$ cat config.mk
export PLATFORM = asap7
export DESIGN_NAME = ov7670_reg_sequencer
export DESIGN_NICKNAME = d
export VERILOG_FILES = /design/src/rtl/ov7670_reg_sequencer.sv
export SDC_FILE = /design/constraint.sdc
export NUM_CORES = 1
export LEC_CHECK = 0
export ABC_AREA = 1
export BUFFER_PORTS_ARGS = -buffer_cell BUFx2_ASAP7_75t_R
export CAP_MARGIN = 20
export CORE_UTILIZATION = 46
export CORNER = TC
export DETAILED_ROUTE_END_ITERATION = 7
export PLACE_DENSITY = 0.64
export SLEW_MARGIN = 20
export SYNTH_ARGS = -nofsm -noshare
export SYNTH_HDL_FRONTEND = slang
export SYNTH_SLANG_ARGS = --single-unit
$ cat constraint.sdc
# times in ps, capacitances in fF
create_clock -name clk -period 850 [get_ports clk]
set_input_delay 42.5 -clock clk [delete_from_list [all_inputs] [get_ports clk]]
set_output_delay 42.5 -clock clk [all_outputs]
set_load 10 [all_outputs]
$ cat src/rtl/ov7670_reg_sequencer.sv
// ov7670_reg_sequencer: walks the OV7670 register table and issues {reg,value} commands to the SCCB master
// Ports: clk, reset (async, active-high); resend / exp_update 1-cycle pulses; exposure[15:0] manual exposure;
//        cmd_ready / cmd_valid / command[15:0] SCCB command handshake; busy, finished status.
//        Optional macro OV7670_SEQ_CRC_EN adds crc_ok (sticky CRC-8 check of the issued table).
module ov7670_reg_sequencer #(
   parameter int CLK_FREQ_HZ    = 25000000,
   parameter int RESET_DELAY_MS = 1,
   parameter int IDX_W          = 8
) (
   input  logic        clk,
   input  logic        reset,
   input  logic        resend,
   input  logic [15:0] exposure,
   input  logic        exp_update,
   input  logic        cmd_ready,
   output logic        cmd_valid,
   output logic [15:0] command,
   output logic        busy,
   output logic        finished
`ifdef OV7670_SEQ_CRC_EN
   ,
   output logic        crc_ok
`endif
);
   localparam int DLY_RAW = CLK_FREQ_HZ / 1000 * RESET_DELAY_MS;
   localparam int DLY = DLY_RAW > 0 ? DLY_RAW - 1 : 0;
   localparam int CW = DLY > 0 ? $clog2(DLY + 1) : 1;
   localparam logic [15:0] M_DELAY = 16'hFFF0;
   localparam logic [15:0] M_END = 16'hFFFF;
   typedef enum logic [2:0] {IDLE, LOAD, SEND, WAIT, DONE, EXP} state_t;
   // Table entries 7..9 are built from the exposure latch so runtime updates reuse them.
   function automatic logic [15:0] rom(input logic [IDX_W-1:0] i, input logic [15:0] e);
      logic [15:0] r;
      case (int'(i))
         0: r = 16'h1280;  1: r = M_DELAY;  2: r = 16'h1200;  3: r = 16'h1100;
         4: r = 16'h0C00;  5: r = 16'h3E00;  6: r = 16'h8C00;
         7: r = {8'h04, 6'b0, e[1:0]};
         8: r = {8'h10, e[9:2]};
         9: r = {8'h07, 2'b0, e[15:10]};
         10: r = 16'h4010; 11: r = 16'h3A04; 12: r = 16'h3DC0; 13: r = 16'h1714; 14: r = 16'h1802;
         15: r = 16'h3203; 16: r = 16'h1903; 17: r = 16'h1A7B; 18: r = 16'h030A; 19: r = 16'h0F41;
         20: r = 16'h1E00; 21: r = 16'h330B; 22: r = 16'h3C78; 23: r = 16'h6900; 24: r = 16'h7400;
         25: r = 16'hB084; 26: r = 16'hB10C; 27: r = 16'hB20E; 28: r = 16'hB380; 29: r = 16'h7A20;
         30: r = 16'h7B10; 31: r = 16'h7C1E; 32: r = 16'h7D35; 33: r = 16'h7E5A; 34: r = 16'h7F69;
         35: r = 16'h8076; 36: r = 16'h8180; 37: r = 16'h8288; 38: r = 16'h838F; 39: r = 16'h8496;
         40: r = 16'h85A3; 41: r = 16'h86AF; 42: r = 16'h87C4; 43: r = 16'h88D7; 44: r = 16'h89E8;
         45: r = 16'h138E; 46: r = 16'h0000; 47: r = 16'h0D40; 48: r = 16'h1418; 49: r = 16'hA505;
         50: r = 16'hAB07; 51: r = 16'h2495; 52: r = 16'h2533; 53: r = 16'h26E3; 54: r = 16'h9F78;
         55: r = 16'hA068; 56: r = 16'hA103; 57: r = 16'hA6D8; 58: r = 16'hA7D8; 59: r = 16'h4200;
         default: r = M_END;
      endcase
      return r;
   endfunction
   state_t           state_q;
   logic [IDX_W-1:0] idx_q;
   logic [CW-1:0]    cnt_q;
   logic [15:0]      exp_q;
   logic             pend_q;
   logic [1:0]       sub_q;
   logic [15:0]      entry;
   logic             hs;
   assign entry = rom(idx_q, exp_q);
   assign hs = cmd_valid && cmd_ready;
   always_ff @(posedge clk or posedge reset) begin
      if (reset) begin
         state_q   <= IDLE;
         idx_q     <= '0;
         cnt_q     <= '0;
         exp_q     <= '0;
         pend_q    <= 1'b0;
         sub_q     <= '0;
         cmd_valid <= 1'b0;
         command   <= 16'hFFFF;
         busy      <= 1'b0;
         finished  <= 1'b0;
      end else if (resend) begin
         // resend overrides any handshake or wait in flight
         state_q   <= LOAD;
         idx_q     <= '0;
         exp_q     <= exposure;
         pend_q    <= 1'b0;
         cmd_valid <= 1'b0;
         busy      <= 1'b1;
         finished  <= 1'b0;
      end else begin
         if (exp_update) exp_q <= exposure;
         if (exp_update && state_q != DONE) pend_q <= 1'b1;
         case (state_q)
            LOAD:
               if (entry == M_END) begin
                  state_q  <= DONE;
                  command  <= 16'hFFFF;
                  busy     <= 1'b0;
                  finished <= !(pend_q || exp_update);
               end else if (entry == M_DELAY) begin
                  state_q <= WAIT;
                  cnt_q   <= CW'(DLY);
               end else begin
                  state_q   <= SEND;
                  command   <= entry;
                  cmd_valid <= 1'b1;
               end
            SEND:
               if (hs) begin
                  cmd_valid <= 1'b0;
                  idx_q     <= idx_q + 1'b1;
                  state_q   <= LOAD;
               end
            WAIT:
               if (cnt_q == '0) begin
                  idx_q   <= idx_q + 1'b1;
                  state_q <= LOAD;
               end else cnt_q <= cnt_q - 1'b1;
            DONE:
               if (exp_update || pend_q) begin
                  state_q  <= EXP;
                  sub_q    <= '0;
                  pend_q   <= 1'b0;
                  busy     <= 1'b1;
                  finished <= 1'b0;
               end
            EXP:
               // alternate fetch / handshake over table entries 7, 8, 9; DONE picks up any new pending update
               if (!cmd_valid) begin
                  command   <= rom(IDX_W'(7) + IDX_W'(sub_q), exp_q);
                  cmd_valid <= 1'b1;
               end else if (cmd_ready) begin
                  cmd_valid <= 1'b0;
                  if (sub_q == 2'd2) begin
                     state_q  <= DONE;
                     command  <= 16'hFFFF;
                     busy     <= 1'b0;
                     finished <= !(pend_q || exp_update);
                  end else sub_q <= sub_q + 1'b1;
               end
            default: ;
         endcase
      end
   end
`ifdef OV7670_SEQ_CRC_EN
   // MSB-first CRC-8 (poly 0x07) over one 16-bit command, i.e. high byte then low byte
   function automatic logic [7:0] crc8(input logic [7:0] c, input logic [15:0] d);
      logic [7:0] r;
      r = c;
      for (int b = 15; b >= 0; b--) r = (r[7] ^ d[b]) ? {r[6:0], 1'b0} ^ 8'h07 : {r[6:0], 1'b0};
      return r;
   endfunction
   function automatic logic [7:0] golden();
      logic [7:0]  r;
      logic [15:0] e;
      logic        stop;
      r = 8'h00;
      stop = 1'b0;
      for (int i = 0; i < 2 ** IDX_W; i++) begin
         e = rom(IDX_W'(i), 16'h0000);
         if (e == M_END) stop = 1'b1;
         if (!stop && e != M_DELAY) r = crc8(r, e);
      end
      return r;
   endfunction
   localparam logic [7:0] CRC_GOLD = golden();
   logic [7:0] crc_q;
   always_ff @(posedge clk or posedge reset) begin
      if (reset) begin
         crc_q  <= '0;
         crc_ok <= 1'b0;
      end else if (resend) begin
         crc_q  <= '0;
         crc_ok <= 1'b0;
      end else begin
         if (hs) crc_q <= crc8(crc_q, command);
         if (state_q == LOAD && entry == M_END && crc_q == CRC_GOLD && exp_q == '0) crc_ok <= 1'b1;
      end
   end
`endif
endmodule

==> out/metrics.csv, run 1 <==
metric,value,unit
I/O pin total,40,
Placeable Area,190,um^2
Fmax,2330,MHz
fraction of the yosys area taken by sequential cells,27.4,%
clock tree root buffer cell,BUFx4,
number of global-route vias before repair,6165,
Hold Worst Slack,9.87,ps
Initial Util,46.5,%
cts hold-fix bufs,16,
Net Switching,257,uW
CP max FO,14,
synth top area cells,"DFFASRHQNx1 (27%), NAND2x1 (13%), NOR2x1 (8.7%)",
Nets,870,
syn_area_per_cell,0.120,um^2
total track usage,10.7,%
initial drt markers,197,
ys flop type,DFFASRHQNx1,
CP Capture Type,flip-flop,
Reg power frac,27.9,%
endpoints failing hold,0,
final worst setup slack,421,ps
GR Overflow Total,0,
die footprint,252,um^2
fin crit share,50.5,%
die height,15.9,um
via count,6843,
area delta synth->final,10.9,%
Final ANT Viol Nets,0,
actual slew at the worst max-slew pin,156,ps
RePlAce Congestion,0.638,
"non-filler cells, final",956,
Cells after Synth,739,
synth warn,1,
Placed Instances,922,
Relative slew margins,51.3,%
Synth area leader,DFFASRHQNx1,
outcome,"complete, no violations",
DR DRC count,0,
Routed WL per cell,2.23,um
antenna fix cells,0,
Netlist Area Pre-Place,88.6,um^2
RSZ-0062 raised after global routing,no,
Worst-Skew Late Latency,67,ps
Final Skew,4.96,ps
clock sink count,64,
Power per Cell Area,4850,nW/um^2
Initial DRT Pass Iterations,4,
CTS tree,built,
combinational fraction of design power,58.8,%
Fill cells,1039,
setup_tns,0,ps
post-CTS sizing,0,
leak pwr,79.0,nW
Hold Crit Class,input pin to flip-flop,
switching share of power,54.0,%
Rows,51,
Max Root-Sink Buffers,2,
CP Launch Type,flip-flop,
Yosys reg bits,64,
I/O Buffers,39,
share of the synthesized area in the top cell type,27.4,%
Max-Cap Viols,0,
CTS Buf Count,9,
final setup fails,0,
fin. max-slew vios,0,
post-route cell area,98.3,um^2
fin util,51.6,%
largest net degree at the start of global routing,37,
Worst EP arrival,489,ps
Synth async-reset ratio,100,%
proportion of layout cells with a drive suffix above 1,20.6,%
dpl cell area,95.2,um^2
clock power share,13.3,%
Cell variety after synth,36,
CTS H-tree lvls,3,
Worst EP required,910,ps
crit path time final,429,ps
maximum VDD drop,1.18,mV
Worst-path clk slew,27,ps
"Setup Fix Bufs, Post-CTS",0,
total power,477,uW
Crit Path Class,flip-flop to flip-flop,
final wirelength,2140,um
post-DR vias/cell,7.16,
Internal Pwr Total,219,uW
hpwl dp,1670,um
Die Wd,15.9,um
Setup WS pre-CTS,430,ps
first-pass GRT wire length,3350,um
## cell usage in the layout, fill, tap and decap left out, types with 6 or more instances in the layout
master       instances
NAND2x1            128
NOR2x1              88
INVx1               86
OAI21x1             66
DFFASRHQNx1         64
TIEHIx1             64
BUFx2               57
AO21x1              48
NAND3x1             34
AND3x1              32
OA21x2              24
AOI21x1             20
OR3x1               18
AND2x2              17
INVx2               13
NAND2x2             12
NOR3x1              12
BUFx4                9
NOR2x2               8
AND4x1               7
XOR2x2               7
OAI22x1              6
## flip-flops by register name, indices dropped and copies added, names as in the netlist
register	cells
sub_q	2
command	16
pend_q	1
finished	1
cnt_q	15
state_q	3
cmd_valid	1
exp_q	16
busy	1
idx_q	8
## cells in the mapped netlist (2+ instances only)
cell	number
AND2x2	17
AND3x1	32
AND4x1	7
AO21x1	48
AOI21x1	20
BUFx2	10
BUFx3	8
BUFx6f	2
DFFASRHQNx1	64
INVx1	87
INVx2	12
INVx3	2
INVx5	3
NAND2x1	128
NAND2x2	12
NAND3x1	34
NOR2x1	88
NOR2x2	8
NOR3x1	12
OA211x2	5
OA21x2	24
OA22x2	5
OAI21x1	66
OAI22x1	6
OR2x2	2
OR3x1	18
OR4x1	3
XNOR2x2	2
XOR2x2	7
## path summary, 6_finish.rpt
| kind | from | to | slack, ps | depth (start not counted) |
|---|---|---|---|---|
| setup / recovery | idx_q[5] | command[2] | 421 | 11 |
| hold reg to reg | command[14] | command[14] | 59 | 1 |
| setup reg to reg | idx_q[5] | command[2] | 421 | 11 |
| hold / removal | exposure[1] | exp_q[1] | 10 | 3 |
| min in group asynchronous | reset | cnt_q[5] | 16 | 3 |
| max in group asynchronous | reset | command[13] | 661 | 4 |
## critical path: stages (launching register included)
cell and delay (ps):
DFFASRHQNx1 76, INVx2 27, NOR2x1 22, NAND2x1 60, INVx1 92, NAND2x1 47, NOR2x1 17, INVx1 18
AND3x1 28, NAND2x1 11, NOR2x1 11, OAI21x1 10
## area by class of cell
class | instances | area (um^2) | area share (%)
tap | 102 | 2.97 | 3.03
clock buffer | 9 | 0.919 | 0.935
tie | 64 | 2.80 | 2.85
inverter | 105 | 5.12 | 5.21
clock inverter | 7 | 0.875 | 0.890
timing repair buffer | 58 | 4.24 | 4.32
sequential | 64 | 24.3 | 24.7
multi-input combinational | 547 | 57.1 | 58.1
## power by group through the flow
| stage | combinational [mW] | clock [mW] | sequential [mW] |
|---|---|---|---|
| 2_1_floorplan | 0.257 | 0 | 0.125 |
| 3_3_place_gp | 0.275 | 0 | 0.135 |
| 3_5_place_dp | 0.277 | 0 | 0.135 |
| 4_1_cts | 0.279 | 0.0647 | 0.133 |
| 5_1_grt | 0.292 | 0.0678 | 0.134 |
| 6_report | 0.280 | 0.0635 | 0.133 |
## metal layers
layer / track usage [%] / vias up / wire length, um
M6: 0 / 0 / 4
M7: 0 / - / 0
M4: 2.82 / 62 / 224
M1: - / 2559 / -
M5: 2.83 / 6 / 72
M3: 20.5 / 455 / 1010
M2: 26.0 / 3761 / 830
## cell families (layout without fill, tap and decap cells)
group | Yosys count | in the layout | synth area share [%]
AO/OA/AOI/OAI | 176 | 176 | 21.7
other | 1 | 64 | 0.0494
XOR/XNOR | 9 | 9 | 1.63
flip-flops | 64 | 64 | 27.4
buffers and inverters | 127 | 179 | 8.13
AND/OR/NAND/NOR | 362 | 362 | 41.1
No activity file was read; power rests on OpenSTA's default activity.
==> inputs of run 2 (changes only) <==
Settings changed: ABC_AREA 1 to 0, PLACE_DENSITY 0.64 to 0.67.
Clock period 850 ps to 370 ps, I/O delays scaled along.
==> run 2 against run 1 <==
Wire length down 1.9%. Area after synthesis down 12%. Die area down 11%. Register-to-register slack worse by 410 ps. Clock power rose to 2.5 times the previous value.
==> out/metrics.csv, run 2 <==
metric,value,unit,change
Net Switching,497,uW,was 257 uW
number of global-route vias before repair,6109,,was 6165
Final ANT Viol Nets,0,,unchanged
Adder-Cell Fraction of Synth Area,0.169,%,was 0%
combinational fraction of design power,59.8,%,was 58.8%
"most common cell after layout, fill and taps aside",BUFx2,,was NAND2x1
endpoints failing hold,0,,unchanged
DR DRC count,0,,unchanged
final wirelength,2100,um,was 2140 um
Synth async-reset ratio,100,%,unchanged
RSZ-0062 raised after global routing,no,,unchanged
synth warn,1,,unchanged
Nets,782,,was 870
M3 WL post-DR,959,um,was 1010 um
"Largest stage delay, worst path",91,ps,was 92 ps
Crit Path Class,flip-flop to flip-flop,,unchanged
area delta synth->final,16.1,%,was 10.9%
simple-gate share of the synthesized area,32.5,%,was 41.1%
Routed WL per cell,2.44,um,was 2.23 um
fin. max-slew vios,0,,unchanged
fin crit share,96.6,%,was 50.5%
Initial DRT Pass Iterations,4,,unchanged
RePlAce Congestion,0.700,,was 0.638
fin util,54.8,%,was 51.6%
"Setup Fix Bufs, Post-CTS",0,,unchanged
Yosys reg bits,64,,unchanged
initial drt markers,340,,was 197
share of the synthesized area in the top cell type,31.2,%,was 27.4%
Fmax,2800,MHz,was 2330 MHz
CTS tree,built,,unchanged
cell with the most instances after synthesis,DFFASRHQNx1,,was NAND2x1
clock sink count,64,,unchanged
Fill cells,912,,was 1039
leak pwr,75.5,nW,was 79.0 nW
Die Wd,15.0,um,was 15.9 um
die height,15.0,um,was 15.9 um
M4 Wirelength,320,um,was 224 um
slowest CP cell,DFFASRHQNx1,,was INVx1
CTS H-tree lvls,3,,unchanged
GR Overflow Total,0,,unchanged
compound-gate portion of the synthesized area,27.1,%,was 21.7%
Max Used Layer,M6,,unchanged
M2 WL,719,um,was 830 um
Final Skew,4.33,ps,was 4.96 ps
setup_tns,0,ps,unchanged
syn_area_per_cell,0.124,um^2,was 0.120 um^2
Placeable Area,164,um^2,was 190 um^2
synth top area cells,"DFFASRHQNx1 (31%), AO21x1 (6.5%), NAND2x1 (4.6%)",,"was DFFASRHQNx1 (27%), NAND2x1 (13%), NOR2x1 (8.7%)"
Worst-Skew Late Latency,65,ps,was 67 ps
Cell variety after synth,42,,was 36
switching share of power,47.4,%,was 54.0%
largest family of logic cells by synthesized area,simple AND/OR/NAND/NOR gates,,unchanged
top post-synthesis cells by count,"DFFASRHQNx1 (64), AO21x1 (58), INVx1 (55), BUFx2 (43), NAND2x1 (41)",,"was NAND2x1 (128), NOR2x1 (88), INVx1 (87), OAI21x1 (66), DFFASRHQNx1 (64)"
clock power share,15.4,%,was 13.3%
Netlist Area Pre-Place,77.7,um^2,was 88.6 um^2
maximum VDD drop,3.52,mV,was 1.18 mV
ys flop type,DFFASRHQNx1,,unchanged
Rows,47,,was 51
biggest regs,"command: 16 flops, exp_q: 16 flops, cnt_q: 15 flops",,unchanged
Initial Util,47.2,%,was 46.5%
Max-Cap Viols,0,,unchanged
I/O pin total,40,,unchanged
post-CTS sizing,0,,unchanged
actual slew at the worst max-slew pin,189,ps,was 156 ps
XOR/XNOR Fraction of Synth Area,0.619,%,was 1.63%
Worst EP arrival,416,ps,was 489 ps
proportion of layout cells with a drive suffix above 1,31.3,%,was 20.6%
Internal Pwr Total,552,uW,was 219 uW
Relative slew margins,40.8,%,was 51.3%
hpwl dp,1580,um,was 1670 um
Worst-path clk slew,24,ps,was 27 ps
clock tree root buffer cell,BUFx4,,unchanged
Cells after Synth,624,,was 739
Power per Cell Area,11600,nW/um^2,was 4850 nW/um^2
total track usage,11.2,%,was 10.7%
first-pass GRT wire length,3230,um,was 3350 um
Reg power frac,24.9,%,was 27.9%
post-DR vias/cell,8.24,,was 7.16
Worst EP required,429,ps,was 910 ps
CP Launch Type,flip-flop,,unchanged
die footprint,225,um^2,was 252 um^2
outcome,"complete, no violations",,unchanged
CP max FO,16,,was 14
largest net degree at the start of global routing,37,,unchanged
final setup fails,0,,unchanged
fraction of the yosys area taken by sequential cells,31.2,%,was 27.4%
Hold Crit Class,input pin to flip-flop,,unchanged
"reg-to-reg slack, setup",13,ps,was 421 ps
cts hold-fix bufs,35,,was 16
crit-path cells,"AND2x4, AND3x1, AO32x1, OR5x1, OR4x1, AO22x1",,"was INVx2, NOR2x1, NAND2x1, INVx1, NAND2x1, NOR2x1, INVx1, AND3x1, NAND2x1, NOR2x1, OAI21x1"
crit path time final,357,ps,was 429 ps
Synth area leader,DFFASRHQNx1,,unchanged
CP Capture Type,flip-flop,,unchanged
via count,7085,,was 6843
most frequent cells in the layout,"BUFx2 (75), DFFASRHQNx1 (64), TIEHIx1 (64)",,"was NAND2x1 (128), NOR2x1 (88), INVx1 (86)"
CTS Buf Count,9,,unchanged
Max Root-Sink Buffers,2,,unchanged
antenna fix cells,0,,unchanged
I/O Buffers,39,,unchanged
run 2: cell types whose count changed after synthesis, sizes merged, moves of 21 or more:
cell   change
OAI21     -55
NAND2     -99
NAND3     -29
OR4       +21
BUF       +28
NOR2      -63
INV       -47
run 2: logic make-up (layout without fill, tap and decap cells):
logic type / after synthesis / in the layout
AOI/OAI and AO/OA: 185 / 185
buffers and inverters: 108 / 187
xor gates and xnor gates: 3 / 3
and+or+nand+nor: 262 / 262
adders and majority gates: 1 / 1
DFF: 64 / 64
other: 1 / 64
run 2: power groups by stage:
stage          registers [mW]  logic, mW  clock network [mW]
3_3_place_gp            0.265      0.612                   0
2_1_floorplan           0.254      0.523                   0
4_1_cts                 0.261      0.620               0.162
5_1_grt                 0.264      0.647               0.170
6_report                0.261      0.627               0.161
3_5_place_dp            0.265      0.612                   0
run 2: path summary, 6_finish.rpt:
check,from,endpoint,cells after the start
min in group asynchronous,reset,exp_q[6],3
max in group asynchronous,reset,cnt_q[4],4
worst max-delay path,idx_q[6],command[12],6
worst max register to register,idx_q[6],command[12],6
worst min-delay path,exposure[14],exp_q[14],4
worst min register to register,cnt_q[14],cnt_q[14],1
run 2: final cells by class:
class	instances	area, um^2	share of cell area, %
clock buffers	13	1.57	1.75
multi-input cells	451	47.0	52.1
flip-flops and latches	64	24.3	26.9
tie cells	64	2.80	3.10
repair buffers	113	8.98	9.96
inverters	58	2.60	2.88
clock inverters	3	0.262	0.291
well taps	94	2.74	3.04
run 2: through the flow:
stage / hold slack (ps) / power (mW) / cell area, um^2 / setup slack, ps / cells
CTS: 3.25 / 1.04 / 90.2 / 18.5 / 860
floorplan: 23.0 / 0.778 / 80.4 / 30.0 / 687
global placement: 43.1 / 0.877 / 85.8 / 21.8 / 809
global route: 1.32 / 1.08 / 90.2 / 5.58 / 860
finish: 5.44 / 1.05 / 90.2 / 12.7 / 860
detailed placement: 43.3 / 0.878 / 85.8 / 22.2 / 809
run 2: critical path, delay by kind of cell (launching register included):
kind	cells	cell delay, ps
simple gates	4	181
flops	1	91
compound gates	2	76
run 2: metal layers:
metal  track usage, %  up-vias
M1                  -     2507
M2               27.0     3768
M3               20.9      705
M4               3.84      101
M5               3.40        4
M6                  0        0
M7                  0        -
==> inputs of run 3 (changes only) <==
Settings changed: PLACE_DENSITY 0.67 to 0.64.
Clock period 370 ps to 394 ps, I/O delays scaled along.
==> run 3 against run 2 <==
Final cell count fell by 0.58%. Register-to-register slack improved by 12 ps. Hold slack got worse by 0.89 ps. Die area did not move.
==> out/metrics.csv, run 3 (same netlist as run 2, synthesis figures left out) <==
metric,value,unit,change
switching share of power,47.7,%,was 47.4%
total track usage,11.3,%,was 11.2%
Fill cells,902,,was 912
Worst-path clk slew,27,ps,was 24 ps
CTS Buf Count,9,,unchanged
final wirelength,2120,um,was 2100 um
initial drt markers,287,,was 340
Worst EP required,453,ps,was 429 ps
"most common cell after layout, fill and taps aside",BUFx2,,unchanged
Fmax,2710,MHz,was 2800 MHz
Hold Path End,busy,,was exp_q[14]
Internal Pwr Total,506,uW,was 552 uW
area delta synth->final,15.3,%,was 16.1%
combinational fraction of design power,59.6,%,was 59.8%
Power per Cell Area,10800,nW/um^2,was 11600 nW/um^2
maximum VDD drop,2.48,mV,was 3.52 mV
Worst EP arrival,428,ps,was 416 ps
Placeable Area,164,um^2,unchanged
I/O pin total,40,,unchanged
total power,968,uW,was 1.05 mW
biggest regs,"command: 16 flops, exp_q: 16 flops, cnt_q: 15 flops",,unchanged
Final ANT Viol Nets,0,,unchanged
RSZ-0062 raised after global routing,no,,unchanged
most frequent cells in the layout,"BUFx2 (75), DFFASRHQNx1 (64), TIEHIx1 (64)",,unchanged
die footprint,225,um^2,unchanged
Rows,47,,unchanged
"reg-to-reg slack, setup",25,ps,was 13 ps
leak pwr,74.1,nW,was 75.5 nW
fin crit share,93.6,%,was 96.6%
Final Skew,6.02,ps,was 4.33 ps
Routed WL per cell,2.48,um,was 2.44 um
Worst-Skew Late Latency,67,ps,was 65 ps
RePlAce Congestion,0.641,,was 0.700
clock tree root buffer cell,BUFx4,,unchanged
post-CTS sizing,0,,unchanged
die height,15.0,um,unchanged
DR DRC count,0,,unchanged
clock sink count,64,,unchanged
post-DR vias/cell,8.18,,was 8.24
hold path depth,4,,unchanged
Max Root-Sink Buffers,2,,unchanged
first-pass GRT wire length,3260,um,was 3230 um
endpoints failing hold,0,,unchanged
Hold Crit Class,input pin to flip-flop,,unchanged
Initial DRT Pass Iterations,4,,unchanged
actual slew at the worst max-slew pin,197,ps,was 189 ps
Crit Path Class,flip-flop to flip-flop,,unchanged
Reg2Reg Depth,7,,was 6
Net Switching,462,uW,was 497 uW
crit path time final,369,ps,was 357 ps
Relative slew margins,38.3,%,was 40.8%
grt M3 use,21.0,%,was 20.9%
Hold Startpoint,resend,,was exposure[14]
Hold Worst Slack,4.55,ps,was 5.44 ps
clock power share,14.6,%,was 15.4%
outcome,"complete, no violations",,unchanged
reg-to-reg startpoint,idx_q[1],,was idx_q[6]
CP Capture Type,flip-flop,,unchanged
Nets,777,,was 782
via count,6992,,was 7085
"Setup Fix Bufs, Post-CTS",0,,unchanged
CP Launch Type,flip-flop,,unchanged
antenna fix cells,0,,unchanged
number of global-route vias before repair,6073,,was 6109
M2 Track Usage GR,26.5,%,was 27.0%
setup_tns,0,ps,unchanged
Initial Util,47.2,%,unchanged
hpwl dp,1570,um,was 1580 um
GR Overflow Total,0,,unchanged
Die Wd,15.0,um,unchanged
M4 GRT Util,4.46,%,was 3.84%
CTS tree,built,,unchanged
final setup fails,0,,unchanged
largest net degree at the start of global routing,39,,was 37
proportion of layout cells with a drive suffix above 1,30.9,%,was 31.3%
I/O Buffers,39,,unchanged
CP max FO,28,,was 16
worst r2r dst,command[12],,unchanged
most used routing layer,M2,,unchanged
fin. max-slew vios,0,,unchanged
Max-Cap Viols,0,,unchanged
Reg power frac,25.7,%,was 24.9%
CTS H-tree lvls,3,,unchanged
==> run 3: how the worst max path moves through the flow <==
stage | endpoint | depth (start not counted) | start | slack, ps
floorplan | idx_q[7] | 7 | cnt_q[0] | 54
global placement | command[5] | 7 | idx_q[4] | 27
detailed placement | command[5] | 7 | idx_q[4] | 31
CTS | command[5] | 7 | idx_q[4] | 34
global route | command[8] | 7 | idx_q[4] | 22
finish | command[12] | 7 | idx_q[1] | 25
==> run 3: layer usage <==
| metal | vias up | wire length, um |
|---|---|---|
| M1 | 2497 | - |
| M2 | 3767 | 740 |
| M3 | 649 | 979 |
| M4 | 73 | 326 |
| M5 | 4 | 66 |
| M6 | 2 | 4 |
| M7 | - | 1 |
==> run 3: stage by stage <==
| stage | instance area, um^2 | setup slack [ps] | instances | utilization (%) |
|---|---|---|---|---|
| detailed placement | 85.4 | 31.2 | 804 | 51.9 |
| global placement | 85.4 | 27.4 | 804 | 51.9 |
| global route | 89.6 | 22.0 | 855 | 54.5 |
| CTS | 89.6 | 34.2 | 855 | 54.5 |
| finish | 89.6 | 25.1 | 855 | 54.5 |
| floorplan | 80.4 | 54.0 | 687 | - |
==> run 3: timing repair <==
item / in CTS / in global routing
endpoints found under the setup margin: 0 / 0
hold buffers: 35 / 0
endpoints found under the hold margin: 27 / 0
==> run 3: power groups by stage <==
stage,Combinational (mW),Sequential (mW),Clock (mW)
global placement,0.564,0.253,0
detailed placement,0.566,0.254,0
CTS,0.573,0.249,0.145
global route,0.598,0.252,0.150
floorplan,0.491,0.239,0
finish,0.577,0.249,0.142
==> run 3: area by class of cell <==
| class | count | area, um^2 | share of cell area (%) |
|---|---|---|---|
| sequential | 64 | 24.3 | 27.1 |
| clock buffer | 12 | 1.37 | 1.53 |
| tap | 94 | 2.74 | 3.06 |
| multi-input combinational | 451 | 47.0 | 52.4 |
| tie | 64 | 2.80 | 3.12 |
| inverter | 58 | 2.60 | 2.90 |
| clock inverter | 4 | 0.321 | 0.358 |
| timing repair buffer | 108 | 8.54 | 9.54 |
==> run 3: critical path: stages, from the launching register on <==
cell,delay [ps]
DFFASRHQNx1,84
BUFx6f,38
INVx2,33
AND4x1,40
AO32x1,42
OR5x1,47
OR4x1,40
AO22x1,26
